### src/rtl/seq_detect_param.sv
// Serial pattern detector with a runtime-loadable pattern and length.
// Supports overlapping and non-overlapping matching, plus a saturating hit counter.
module seq_detect_param #(
    parameter int                 MAX_LEN = 8,
    parameter int                 CNT_W   = 8,
    parameter logic [MAX_LEN-1:0] DEF_PAT = MAX_LEN'(8'b0000_1011),
    parameter int                 DEF_LEN = 4,
    parameter bit                 DEF_OVL = 1'b1,
    localparam int                LEN_W   = $clog2(MAX_LEN + 1)
) (
    input  logic               clk,
    input  logic               reset,
    input  logic               in_valid,
    input  logic               in,
    input  logic               cfg_load,
    input  logic [MAX_LEN-1:0] pat_val,
    input  logic [LEN_W-1:0]   pat_len,
    input  logic               overlap,
    input  logic               cnt_clr,
    output logic               y,
    output logic [CNT_W-1:0]   match_cnt
);

    localparam logic [LEN_W-1:0] MAXL = LEN_W'(MAX_LEN);

    logic [MAX_LEN-1:0] r_hist;
    logic [MAX_LEN-1:0] r_pat;
    logic [LEN_W-1:0]   r_fill;
    logic [LEN_W-1:0]   r_len;
    logic               r_ovl;
    logic               r_y;
    logic [CNT_W-1:0]   r_cnt;

    logic               w_sample;
    logic [MAX_LEN-1:0] w_hist_n;
    logic [LEN_W-1:0]   w_fill_n;
    logic [MAX_LEN-1:0] w_mask;
    logic [LEN_W-1:0]   w_len_clamp;
    logic               w_hit;

    assign w_sample    = in_valid && !cfg_load;
    assign w_hist_n    = {r_hist[MAX_LEN-2:0], in};
    assign w_fill_n    = (r_fill == MAXL) ? r_fill : r_fill + 1'b1;
    assign w_len_clamp = (pat_len > MAXL) ? MAXL : pat_len;

    // Mask selects the low len_r history bits that take part in the compare.
    always_comb begin
        w_mask = '0;
        for (int i = 0; i < MAX_LEN; i++) begin
            w_mask[i] = (LEN_W'(i) < r_len);
        end
    end

    assign w_hit = w_sample && (r_len != '0) && (w_fill_n >= r_len) &&
                   ((w_hist_n & w_mask) == (r_pat & w_mask));

    always_ff @(posedge clk or negedge reset) begin
        if (!reset) begin
            r_hist <= '0;
            r_fill <= '0;
            r_pat  <= DEF_PAT;
            r_len  <= LEN_W'(DEF_LEN);
            r_ovl  <= DEF_OVL;
            r_y    <= 1'b0;
        end else if (cfg_load) begin
            r_hist <= '0;
            r_fill <= '0;
            r_pat  <= pat_val;
            r_len  <= w_len_clamp;
            r_ovl  <= overlap;
            r_y    <= 1'b0;
        end else if (in_valid) begin
            r_hist <= w_hist_n;
            r_y    <= w_hit;
            // Non-overlap restarts the fill so matched bits cannot be reused.
            r_fill <= (w_hit && !r_ovl) ? '0 : w_fill_n;
        end else begin
            r_y    <= 1'b0;
        end
    end

    always_ff @(posedge clk or negedge reset) begin
        if (!reset) begin
            r_cnt <= '0;
        end else if (cnt_clr) begin
            r_cnt <= '0;
        end else if (w_hit && (r_cnt != '1)) begin
            r_cnt <= r_cnt + 1'b1;
        end
    end

    assign y         = r_y;
    assign match_cnt = r_cnt;

endmodule

### config.mk
export PLATFORM = ihp-sg13g2
export DESIGN_NAME = seq_detect_param
export DESIGN_NICKNAME = d
export VERILOG_FILES = /design/src/rtl/seq_detect_param.sv
export SDC_FILE = /design/constraint.sdc
export NUM_CORES = 1
export LEC_CHECK = 0
export BUFFER_PORTS_ARGS = -buffer_cell sg13g2_buf_2
export CAP_MARGIN = 30
export CORE_MARGIN = 20
export CORE_UTILIZATION = 45
export CTS_CLUSTER_SIZE = 4
export DETAILED_ROUTE_END_ITERATION = 10
export HOLD_SLACK_MARGIN = 0.15
export MAX_ROUTING_LAYER = Metal4
export PLACE_DENSITY = 0.66
export SLEW_MARGIN = 0
export SYNTH_ARGS = -nofsm -noshare
export SYNTH_HDL_FRONTEND = slang
export SYNTH_SLANG_ARGS = --single-unit
### constraint.sdc
create_clock -name clk -period 2.06 [get_ports clk]
set_clock_uncertainty 0.2 [all_clocks]
set_input_delay 0.309 -clock clk [delete_from_list [all_inputs] [get_ports clk]]
set_output_delay 0.309 -clock clk [all_outputs]
set_load 0.005 [all_outputs]
# Yosys cells after proc, flatten, opt, wreduce, memory -nomap -nowiden
# Index checks and enable logic that the tools add are counted.
# totals
reg_bits,33
input_bits,19
out_inout_bits,9
wordCells,46
# classes
n_addsub,2
n_lt_le_gt_ge,10
eq_ne,3
mux,11
n_bitwise,2
n_reduce_logical,11
# op_table
cell,n
two-way mux 4 bit,5
bitwise AND 8 bit,2
< comparator 3 x 4 -> 1 bit (first input constant),4
two-way mux 8 bit,2
two-way mux 7 bit,2
adder 8 x 1 -> 8 bit (second input constant),1
equality test 8 bit,1
< comparator 1 x 4 -> 1 bit (first input constant),2
< comparator 2 x 4 -> 1 bit (first input constant),2
inequality test 8 bit (second input constant),1
logical AND 1 bit,6
adder 4 x 1 -> 4 bit (second input constant),1
equality test 4 bit (second input constant),1
greater-or-equal comparator 4 bit,1
greater-than comparator 4 bit (second input constant),1
nonzero test 2 bit,2
nonzero test 4 bit,1
zero test 1 bit,2
two-way mux 1 bit,2

# Depth between registers and ports, before layout
# Gate-level depths: netlist (run 1).
# depth
word_depth,9
ltp_mapped,8
ltp_nobuf,6

# Least setup slack after synthesis (run 1)
# Ideal clock, no wire load.
# synth_path
path_type,input -> register
startpoint,input cfg_load
endpoint,"register r_cnt[3], in the netlist match_cnt[3]"
setup_ns,0.122
arrival_time_ns,1.187
t_required_ns,1.738
slack_ns,0.551
cell_stages,8
cell_sequence,buf_4 nand2b_1 a221oi_1 and4_1 nand4_1 buf_4 nor3_2 mux2_1
# synth_via
elab_chain_len,7
# synth_rtl
item,line,text
start: declaration,15,"input logic cfg_load,"
zero test 1 bit,41,assign w_sample = in_valid && !cfg_load;
logical AND 1 bit,41,
logical AND 1 bit (3 in a row),54,assign w_hit = w_sample && (r_len != '0) && (w_fill_n >= r_len) &&
logical AND 1 bit,87,end else if (w_hit && (r_cnt != '1)) begin
nonzero test 2 bit (no source line),--,
end signal: assignment,88,r_cnt <= r_cnt + 1'b1;
end: declaration,32,logic [CNT_W-1:0] r_cnt;
# No other way between the ends.
# A chain may end at the register's enable or synchronous reset.

# Worst setup path after layout (run 1)
# layout_path
startpoint,input in
endpoint,"register r_cnt[6], in the netlist match_cnt[6]"
# layout_via
elab_chain_len,5
# layout_rtl
item,line,text
start: declaration,14,"input logic in,"
bitwise AND 8 bit,55,((w_hist_n & w_mask) == (r_pat & w_mask));
equality test 8 bit,55,
logical AND 1 bit,54,
logical AND 1 bit,87,
nonzero test 2 bit (no source line),--,
# No other way between the ends.

==> results.txt, run 1 <==
Psw - 0.2561 mW
Tapcells - 0
Final Max Slew Viols - 0
Routed vias/inst - 5.778
Synth Instances - 205
Leak - 201.7 nW
Fill cells - 386
Later-pin clock latency in the skew report - 230 ps
Buffers on Ports - 27
Pin count of the biggest net entering global routing - 9
Final setup margin - 158.7 ps
Initial antenna violation count - 0
Final setup fails - 0
CP Cell Sequence - dlygate4sd3_1 -> buf_2 -> nand2b_1 -> a221oi_1 -> and4_1 -> nand4_1 -> buf_1 -> buf_1 -> nor2b_1 -> nor4_1
DP HPWL - 4487 um
Share of layout cells above drive strength 1 - 0.1536
Die ar. - 0.01616 sq mm
RePlAce Congestion - 0.6064
Core region area - 0.007225 sq mm
WL final - 6616 um
Crit path DAT - 1790 ps
Yosys warns - 1
Clock slew at reported path FFs - 40 ps
Clock Path Buffers - 2
Post-Syn Area - 0.003415 sq mm
Sequential share of the synthesized area - 0.4734
Share of the synthesized area in the top cell type - 0.4734
FF+latch count, synth - 33
CP dominant cell by count - buf_1
Global Route Metal2 Usage - 0.1620
Setup TNS - 0 ps
Max Freq - 526.0 MHz
Number of buffers created by CTS - 9
Pre-CTS worst setup slack - 315.4 ps
Die width - 127.1 um
Vias in the first global route - 1,720
Wire length on Metal4 - 137 um
Metal2 Routed Length - 3803 um
Final Hold Viols - 0
Startpoint Class - primary input
Initial Util - 0.4726
RSZ-0062 raised after global routing - no
Net Count, Synth - 224
Max-cap violations - 0
Critical path type - in -> reg
Std-Cell Rows - 22
Max-fanout violation count - 0
Top Usage Layer GRT - Metal2
Final nets - 307
Post_cts resized - 0
TritonCTS clock tree - built
I/O Pins - 28
Grt Metal3 use - 0.08471
Area of the multi-input gates - 0.001611 sq mm
Global route total overflow - 0
H-Tree Depth - 3
Pwr/cell area - 318.3 mW/mm^2
Final Util - 0.6140
Status - completed
Clock sinks - 33
DRC marker count from the first detailed-route iteration - 57
Non-Filler Instances - 293
Cell total after placement - 240
Metal3 WL - 2675 um
CP max-delay cell - dlygate4sd3_1
CP Max Fanout - 8
Crit-path max cell delay - 360 ps
Worst Max-Slew Pin Slew - 246.7 ps
CTS Root Cell - buf_4
Flop pwr share - 0.641
Area leader, netlist - dfrbpq_1
Slew headroom - 0.9016
DRC viols - 0
Register area - 0.001617 sq mm
Worst Setup End Kind - flop
GR Util Metal4 - 0
Synth top area cells - dfrbpq_1, mux2_1, a21oi_1, nand2b_1, nor2b_1
Routed wire length per instance - 22.58 um
Syn Area/Cell - 16.66 sq um
Internal power - 1.156 mW
Critical Path RT - 1940 ps
Hold WC Path Type - reg -> reg
Synthesis-to-layout area growth - 29.92%
Switch share - 0.1814
Logic pwr share - 0.117
Min Tclk post-route - 1901 ps
Crit share post-route - 0.9230
Antenna-violating nets left - 0
Total GRT Usage - 0.08249
Detailed Routing Iterations Pass 1 - 4
Count of different cell masters after synthesis - 31
Die Y-Extent - 127.1 um
First-pass GRT wire length - 10,530 um
Ant. Diodes - 0
Tot Pwr - 1.412 mW
Worst vdd ir - 4.095 mV
Share of power burned in the clock network - 0.241
Via count - 1,693
metrics by stage:
stage	hold slack (ps)	cell area, sq um
after floorplan	85.22	3415
after global placement	102.5	3663
after detailed placement	105.3	3663
after CTS	150.9	4436
after global routing	170.7	4436
final	155.4	4436
routing by layer:
metal | share of wire | up-vias
Metal5 | 0 | -
Metal4 | 0.021 | 0
Metal3 | 0.40 | 25
Metal2 | 0.57 | 760
Metal1 | - | 908
final timing paths:
path	from	depth (start not counted)	to	slack, ps
setup / recovery	in	10	match_cnt[6]	160
hold / removal	r_hist[3]	2	r_hist[3]	160
setup reg to reg	r_fill[1]	8	match_cnt[6]	360
hold reg to reg	r_hist[3]	2	r_hist[3]	160
max in group asynchronous	reset	4	r_fill[1]	670
min in group asynchronous	reset	2	r_pat[0]	480
sequential cells by signal (all words and copies together), names as in the netlist:
name       cells
match_cnt      8
r_pat          8
r_hist         7
r_fill         4
r_len          4
r_ovl          1
y              1
synth_stat cells (all sizes together):
library cell / instances
a21o: 4
a21oi: 19
a221oi: 6
a22oi: 3
and2: 2
and3: 2
and4: 3
buf: 10
dfrbpq: 33
inv: 11
mux2: 11
nand2: 12
nand2b: 15
nand3: 4
nand3b: 2
nand4: 4
nor2: 16
nor2b: 13
nor3: 9
nor4: 1
o21ai: 13
or2: 3
or3: 2
xnor2: 4
xor2: 3
power by group through the flow:
stage	clock network (mW)	registers [mW]	logic [mW]
after CTS	0.344	0.906	0.163
after floorplan	0	0.913	0.0858
after detailed placement	0	0.917	0.117
after global placement	0	0.917	0.115
after global routing	0.375	0.908	0.180
final	0.341	0.906	0.166
cells in the final DEF, fill, tap and decap left out, drive strengths merged:
master / n
buf: 54
dlygate4sd3: 37
dfrbpq: 33
a21oi: 19
inv: 18
nor2: 16
nand2b: 15
o21ai: 13
nor2b: 13
nand2: 12
mux2: 11
nor3: 9
a221oi: 6
xnor2: 4
a21o: 4
nand4: 4
nand3: 4
or2: 3
xor2: 3
and4: 3
a22oi: 3
and2: 2
nand3b: 2
and3: 2
or3: 2
nor4: 1
layout make-up:
| class | instances | share of cell area |
|---|---|---|
| Sequential cell | 33 | 0.3644 |
| Clock buffer | 9 | 0.02945 |
| Inverter | 11 | 0.01350 |
| Timing Repair Buffer | 82 | 0.2209 |
| Clock inverter | 7 | 0.008589 |
| Multi-Input combinational cell | 151 | 0.3632 |
critical path, delay by kind of cell:
family                 cells  cell delay (ps)
AO/OA/AOI/OAI              1              140
buffers and inverters      4              770
AND/OR/NAND/NOR            5              560
kinds of logic after synthesis:
kind of cell | count (synthesis) | share of synthesized area
simple gates | 88 | 0.2487
flops | 33 | 0.4734
mux | 11 | 0.05845
buf+inv | 21 | 0.05473
xor+xnor | 7 | 0.02976
compound gates | 45 | 0.1349
timing repair:
item,4_1_cts,5_1_grt
setup buffers,0,0
endpoints found under the hold margin,31,0
hold buffers,37,0
Note: power is estimated with default switching activity, not from simulation.
==> inputs of run 2 (changes only) <==
Settings changed: CELL_PAD_IN_SITES_DETAIL_PLACEMENT set to 0, CELL_PAD_IN_SITES_GLOBAL_PLACEMENT set to 1, PLACE_DENSITY 0.66 to 0.8.
==> run 2 against run 1 <==
Critical path depth shrank 1. Via count fell by 0.77%. Register-to-register slack is essentially flat. Largest power group unchanged.
==> results.txt, run 2 (synthesis gave the netlist of run 1 again) <==
Status - completed (unchanged)
Register area - 0.001617 sq mm (unchanged)
Setup TNS - 0 ps (unchanged)
Max-fanout violation count - 0 (unchanged)
Buffers on Ports - 27 (unchanged)
Final Max Slew Viols - 0 (unchanged)
Max-cap violations - 0 (unchanged)
Psw - 0.2511 mW (was 0.2561 mW)
Detailed Routing Iterations Pass 1 - 4 (unchanged)
Switch share - 0.1781 (was 0.1814)
TritonCTS clock tree - built (unchanged)
Std-Cell Rows - 22 (unchanged)
Core region area - 0.007225 sq mm (unchanged)
Post-Place Cell Area - 0.003656 sq mm (was 0.003663 sq mm)
Die ar. - 0.01616 sq mm (unchanged)
Antenna-violating nets left - 0 (unchanged)
CTS Root Cell - buf_4 (unchanged)
Synthesis-to-layout area growth - 31.62% (was 29.92%)
Initial antenna violation count - 0 (unchanged)
Vias in the first global route - 1,739 (was 1,720)
Buffers and inverters on the worst path - 3 (was 4)
Crit share post-route - 0.8942 (was 0.9230)
Logic pwr share - 0.119 (was 0.117)
Most common cell after layout, fill and taps aside - dlygate4sd3_1 (unchanged)
Clock sinks - 33 (unchanged)
Crit-path max cell delay - 360 ps (about the same)
R2R Setup Slk - 370 ps (was 360 ps)
Initial Util - 0.4726 (unchanged)
Share of power burned in the clock network - 0.237 (was 0.241)
Post_cts resized - 0 (unchanged)
Worst Hold Depth - 3 (was 2)
# Post-CTS Setup Buffers - 0 (unchanged)
Final nets - 310 (was 307)
CP max-delay cell - dlygate4sd3_1 (unchanged)
Pwr/cell area - 313.7 mW/mm^2 (was 318.3 mW/mm^2)
Min Hold Slack - 176.4 ps (was 155.4 ps)
Clock Path Buffers - 2 (unchanged)
Via count - 1,680 (was 1,693)
WL final - 6466 um (was 6616 um)
Slew headroom - 0.8986 (was 0.9016)
I/O Pins - 28 (unchanged)
Final setup fails - 0 (unchanged)
RePlAce Congestion - 0.5908 (was 0.6064)
Max Freq - 542.9 MHz (was 526.0 MHz)
Die width - 127.1 um (unchanged)
Number of buffers created by CTS - 9 (unchanged)
Pin count of the biggest net entering global routing - 9 (unchanged)
First-pass GRT wire length - 10,530 um (unchanged)
Hold WC Path Type - in -> reg (was reg -> reg)
Most frequent cells in the layout - dlygate4sd3_1, dfrbpq_1, buf_2 (unchanged)
Worst R2R Path Depth - 8 (unchanged)
Share of layout cells above drive strength 1 - 0.1520 (was 0.1536)
Global route total overflow - 0 (unchanged)
Worst Setup End Kind - flop (unchanged)
Leak - 202.8 nW (was 201.7 nW)
DRC marker count from the first detailed-route iteration - 78 (was 57)
Worst Max-Slew Pin Slew - 254.3 ps (was 246.7 ps)
DRC viols - 0 (unchanged)
Ant. Diodes - 0 (unchanged)
Tapcells - 0 (unchanged)
Internal power - 1.159 mW (was 1.156 mW)
CTS hold repair buffers - 41 (was 37)
Flop pwr share - 0.643 (was 0.641)
Area of the multi-input gates - 0.001611 sq mm (unchanged)
Final instance area - 0.004494 sq mm (was 0.004436 sq mm)
CP Cell Sequence - dlygate4sd3_1 -> buf_2 -> nand2b_1 -> a221oi_1 -> and4_1 -> nand4_1 -> buf_1 -> nor3_2 -> mux2_1 (was dlygate4sd3_1 -> buf_2 -> nand2b_1 -> a221oi_1 -> and4_1 -> nand4_1 -> buf_1 -> buf_1 -> nor2b_1 -> nor4_1)
Die Y-Extent - 127.1 um (unchanged)
Cell depth of the worst setup path - 9 (was 10)
Startpoint Class - primary input (unchanged)
Crit path DAT - 1750 ps (was 1790 ps)
RSZ-0062 raised after global routing - no (unchanged)
Worst path top cell family by delay - buffers and inverters (unchanged)
CP Max Fanout - 8 (unchanged)
Critical path type - in -> reg (unchanged)
Fill cells - 367 (was 386)
Routed vias/inst - 5.676 (was 5.778)
Worst vdd ir - 2.322 mV (was 4.095 mV)
Later-pin clock latency in the skew report - 220 ps (was 230 ps)
Clock slew at reported path FFs - 40 ps (about the same)
DP HPWL - 4376 um (was 4487 um)
Min Tclk post-route - 1842 ps (was 1901 ps)
H-Tree Depth - 3 (unchanged)
Final Hold Viols - 0 (unchanged)
Total GRT Usage - 0.08071 (was 0.08249)
Critical Path RT - 1970 ps (was 1940 ps)
Routed wire length per instance - 21.84 um (was 22.58 um)
## run 2: cell count changes in the layout (fill, tap and decap cells not counted)
| cell | delta |
|---|---|
| dlygate4sd3_1 | +4 |
| buf_1 | -1 |
## run 2: metrics by stage
step	std cells	setup slack (ps)	total power [mW]	util
3_5_place_dp	239	354.7	1.033	0.5060
4_1_cts	296	208.3	1.415	0.6220
2_1_floorplan	205	551.2	0.9984	-
6_report	296	218.0	1.410	0.6220
3_3_place_gp	239	354.1	1.034	0.5060
5_1_grt	296	103.7	1.463	0.6220
## run 2: final cells by class
type / instances / area share
repair buffers: 85 / 0.2309
inverters: 11 / 0.01332
flip-flops and latches: 33 / 0.3597
clock buffers: 9 / 0.02907
clock inverters: 7 / 0.008478
multi-input cells: 151 / 0.3585
## run 2: path summary, 6_finish.rpt
| check | endpoint | startpoint |
|---|---|---|
| setup / recovery | match_cnt[3] | cfg_load |
| hold / removal | r_fill[1] | in_valid |
| setup reg to reg | match_cnt[3] | r_fill[0] |
| hold reg to reg | match_cnt[6] | match_cnt[6] |
| max in group asynchronous | r_fill[1] | reset |
| min in group asynchronous | r_hist[5] | reset |
## run 2: layer usage
metal | GRT usage | routed length, um | share of wire
Metal5 | - | 0 | 0
Metal4 | 0 | 79 | 0.012
Metal3 | 0.08538 | 2770 | 0.43
Metal2 | 0.1552 | 3616 | 0.56
## run 2: tightest hold or removal path, cell delays in order
cell	delay (ps)
buf_2	80
a21oi_1	90
a221oi_1	70
## run 2: power by group through the flow
stage | combinational (mW) | clock, mW | sequential (mW)
final | 0.168 | 0.335 | 0.907
after global routing | 0.184 | 0.369 | 0.909
after global placement | 0.116 | 0 | 0.918
after CTS | 0.165 | 0.343 | 0.907
after floorplan | 0.0858 | 0 | 0.913
after detailed placement | 0.116 | 0 | 0.918
==> inputs of run 3 (changes only) <==
Settings changed: ABC_AREA set to 1, CORE_UTILIZATION 45 to 44.
==> run 3 against run 2 <==
Flip-flop and latch count did not move. Core utilization rose by 2.1 points. Die area fell by 3.3%. Combinational power fell by 8%. Setup slack got worse by 59 ps. Via count fell by 7.4%. First-iteration DRC count rose by 7.7%. Global-route usage rose by 0.20 points. Design area fell by 4.1%.
==> results.txt, run 3 <==
Hold WC Path Type - reg -> reg (was in -> reg)
R2R Path End - match_cnt[2] (was match_cnt[3])
First-pass GRT wire length - 10,430 um (was 10,530 um)
Die Y-Extent - 125.0 um (was 127.1 um)
RSZ-0062 raised after global routing - no (unchanged)
Tot Pwr - 1.404 mW (was 1.410 mW)
Syn Area/Cell - 15.22 sq um (was 16.66 sq um)
Synth Flop Type - dfrbpq_1 (unchanged)
Post-Syn Area - 0.003181 sq mm (was 0.003415 sq mm)
Yosys warns - 1 (unchanged)
Worst R2R Path Depth - 9 (was 8)
Crit path DAT - 1810 ps (was 1750 ps)
Clock sinks - 33 (unchanged)
H-Tree Depth - 3 (unchanged)
Min Tclk post-route - 1901 ps (was 1842 ps)
Count of different cell masters after synthesis - 22 (was 31)
DRC viols - 0 (unchanged)
Hold EP - match_cnt[1] (was r_fill[1])
Grt Metal3 use - 0.08800 (was 0.08538)
RePlAce Congestion - 0.6071 (was 0.5908)
Cell total after placement - 239 (unchanged)
Routed vias/inst - 5.183 (was 5.676)
Wire length on Metal4 - 81 um (was 79 um)
Worst Setup End Kind - flop (unchanged)
Ant. Diodes - 0 (unchanged)
Max Freq - 526.1 MHz (was 542.9 MHz)
Worst Max-Slew Pin Slew - 300.5 ps (was 254.3 ps)
Top post-synthesis cells by count - nand2_1, dfrbpq_1, nor2_1, inv_1 (was dfrbpq_1, a21oi_1, nor2_1, nand2b_1)
Synth top area cells - dfrbpq_1, nand2_1, nor2_1, nand2_2, xnor2_1 (was dfrbpq_1, mux2_1, a21oi_1, nand2b_1, nor2b_1)
Fill cells - 348 (was 367)
Detailed Routing Iterations Pass 1 - 4 (unchanged)
Area of the multi-input gates - 0.001370 sq mm (was 0.001611 sq mm)
Vias in the first global route - 1,767 (was 1,739)
Global route total overflow - 0 (unchanged)
Setup TNS - 0 ps (unchanged)
Worst Min Path Start - match_cnt[1] (was in_valid)
Crit share post-route - 0.9226 (was 0.8942)
Area leader, netlist - dfrbpq_1 (unchanged)
DP HPWL - 4107 um (was 4376 um)
Register area - 0.001617 sq mm (unchanged)
Metal3 WL - 2578 um (was 2770 um)
Most common cell after layout, fill and taps aside - nand2_1 (was dlygate4sd3_1)
CP Max Fanout - 4 (was 8)
Worst flop-to-flop path startpoint - r_len[2] (was r_fill[0])
Worst Hold Depth - 2 (was 3)
Max-fanout violation count - 0 (unchanged)
Slew headroom - 0.8802 (was 0.8986)
Share of the synthesized area in the top cell type - 0.5083 (was 0.4734)
Die ar. - 0.01563 sq mm (was 0.01616 sq mm)
Max-cap violations - 0 (unchanged)
Net Count, Synth - 228 (was 224)
Tapcells - 0 (unchanged)
Total GRT Usage - 0.08271 (was 0.08071)
Startpoint Class - primary input (unchanged)
Core region area - 0.006706 sq mm (was 0.007225 sq mm)
Later-pin clock latency in the skew report - 230 ps (was 220 ps)
Synthesis-to-layout area growth - 35.54% (was 31.62%)
Worst vdd ir - 6.977 mV (was 2.322 mV)
Final setup fails - 0 (unchanged)
Via count - 1,555 (was 1,680)
Synth Instances - 209 (was 205)
Final Hold Viols - 0 (unchanged)
Post_cts resized - 0 (unchanged)
Leak - 179.4 nW (was 202.8 nW)
Share of layout cells above drive strength 1 - 0.1833 (was 0.1520)
Critical path type - in -> reg (unchanged)
Number of buffers created by CTS - 9 (unchanged)
Status - completed (unchanged)
Critical Path RT - 1970 ps (about the same)
Most frequent cells in the layout - nand2_1, dlygate4sd3_1, dfrbpq_1 (was dlygate4sd3_1, dfrbpq_1, buf_2)
Global Route Metal2 Usage - 0.1584 (was 0.1552)
Sequential share of the synthesized area - 0.5083 (was 0.4734)
GR Util Metal4 - 0 (unchanged)
Metal2 Routed Length - 3396 um (was 3616 um)
Final Max Slew Viols - 0 (unchanged)
Buffers on Ports - 27 (unchanged)
WL final - 6056 um (was 6466 um)
Initial Util - 0.4743 (was 0.4726)
TritonCTS clock tree - built (unchanged)
Clock slew at reported path FFs - 40 ps (about the same)
FF+latch count, synth - 33 (unchanged)
Routed wire length per instance - 20.19 um (was 21.84 um)
Clock Path Buffers - 2 (unchanged)
CTS Root Cell - buf_4 (unchanged)
Most common cell in the synthesized netlist - nand2_1 (was dfrbpq_1)
Std-Cell Rows - 21 (was 22)
Die width - 125.0 um (was 127.1 um)
Top Usage Layer GRT - Metal2 (unchanged)
Antenna-violating nets left - 0 (unchanged)
Non-Filler Instances - 300 (was 296)
I/O Pins - 28 (unchanged)
R2R Setup Slk - 440 ps (was 370 ps)
DRC marker count from the first detailed-route iteration - 84 (was 78)
Pwr/cell area - 325.8 mW/mm^2 (was 313.7 mW/mm^2)
Final nets - 314 (was 310)
Initial antenna violation count - 0 (unchanged)
Pin count of the biggest net entering global routing - 9 (unchanged)
run 3: kinds of logic after synthesis:
logic type	count (synthesis)	share of synthesized area
XOR/XNOR	9	0.04107
multiplexers	5	0.02852
flip-flops	33	0.5083
buffers and inverters	24	0.06104
AO/OA/AOI/OAI	21	0.06046
AND/OR/NAND/NOR	117	0.3006
run 3: timing repair:
item,in CTS,in global routing
setup buffers,0,0
endpoints found under the setup margin,0,0
hold buffers,45,0
hold endpoints to repair,31,0
run 3: stage by stage:
stage	cell area, sq um	utilization	setup WS, ps	hold WS, ps
2_1_floorplan	3181	-	690.5	78.01
3_3_place_gp	3407	0.5081	389.2	93.37
3_5_place_dp	3407	0.5081	324.7	94.75
4_1_cts	4311	0.6429	178.6	150.4
5_1_grt	4311	0.6429	17.43	174.9
6_report	4311	0.6429	159.4	148.9
run 3: worst max-delay path by stage:
stage                        start            to  slack (ps)  cells past startpoint
after CTS                 cfg_load      r_len[0]         180                      8
after global placement    cfg_load  match_cnt[6]         390                     12
after floorplan           cfg_load  match_cnt[0]         690                     13
after detailed placement  cfg_load  match_cnt[2]         320                     12
after global routing      cfg_load  match_cnt[2]          20                     13
final                     cfg_load      r_len[0]         160                      8
run 3: area by class of cell:
class / count / area share
Clock buffer: 9 / 0.03030
Clock inverter: 7 / 0.008838
Inverter: 18 / 0.02567
Multi-Input combinational cell: 152 / 0.3178
Sequential cell: 33 / 0.3750
Timing Repair Buffer: 81 / 0.2424
run 3: critical path, cell delays in order:
cell	delay [ps]
dlygate4sd3_1	350
buf_2	100
inv_4	40
nor2_1	140
nand2_1	70
dlygate4sd3_1	390
o21ai_1	40
dlygate4sd3_1	380
run 3: report_power, final:
group / total [mW] / switching [mW] / internal, mW
Clock: 0.330 / 0.160 / 0.170
Combinational: 0.155 / 0.0650 / 0.0904
Sequential: 0.919 / 0.0204 / 0.898
Total: 1.40 / 0.246 / 1.16
run 3: routing by layer:
metal | share of wire | up-vias
Metal3 | 0.43 | 12
Metal1 | - | 869
Metal4 | 0.013 | 0
Metal5 | 0 | -
Metal2 | 0.56 | 674
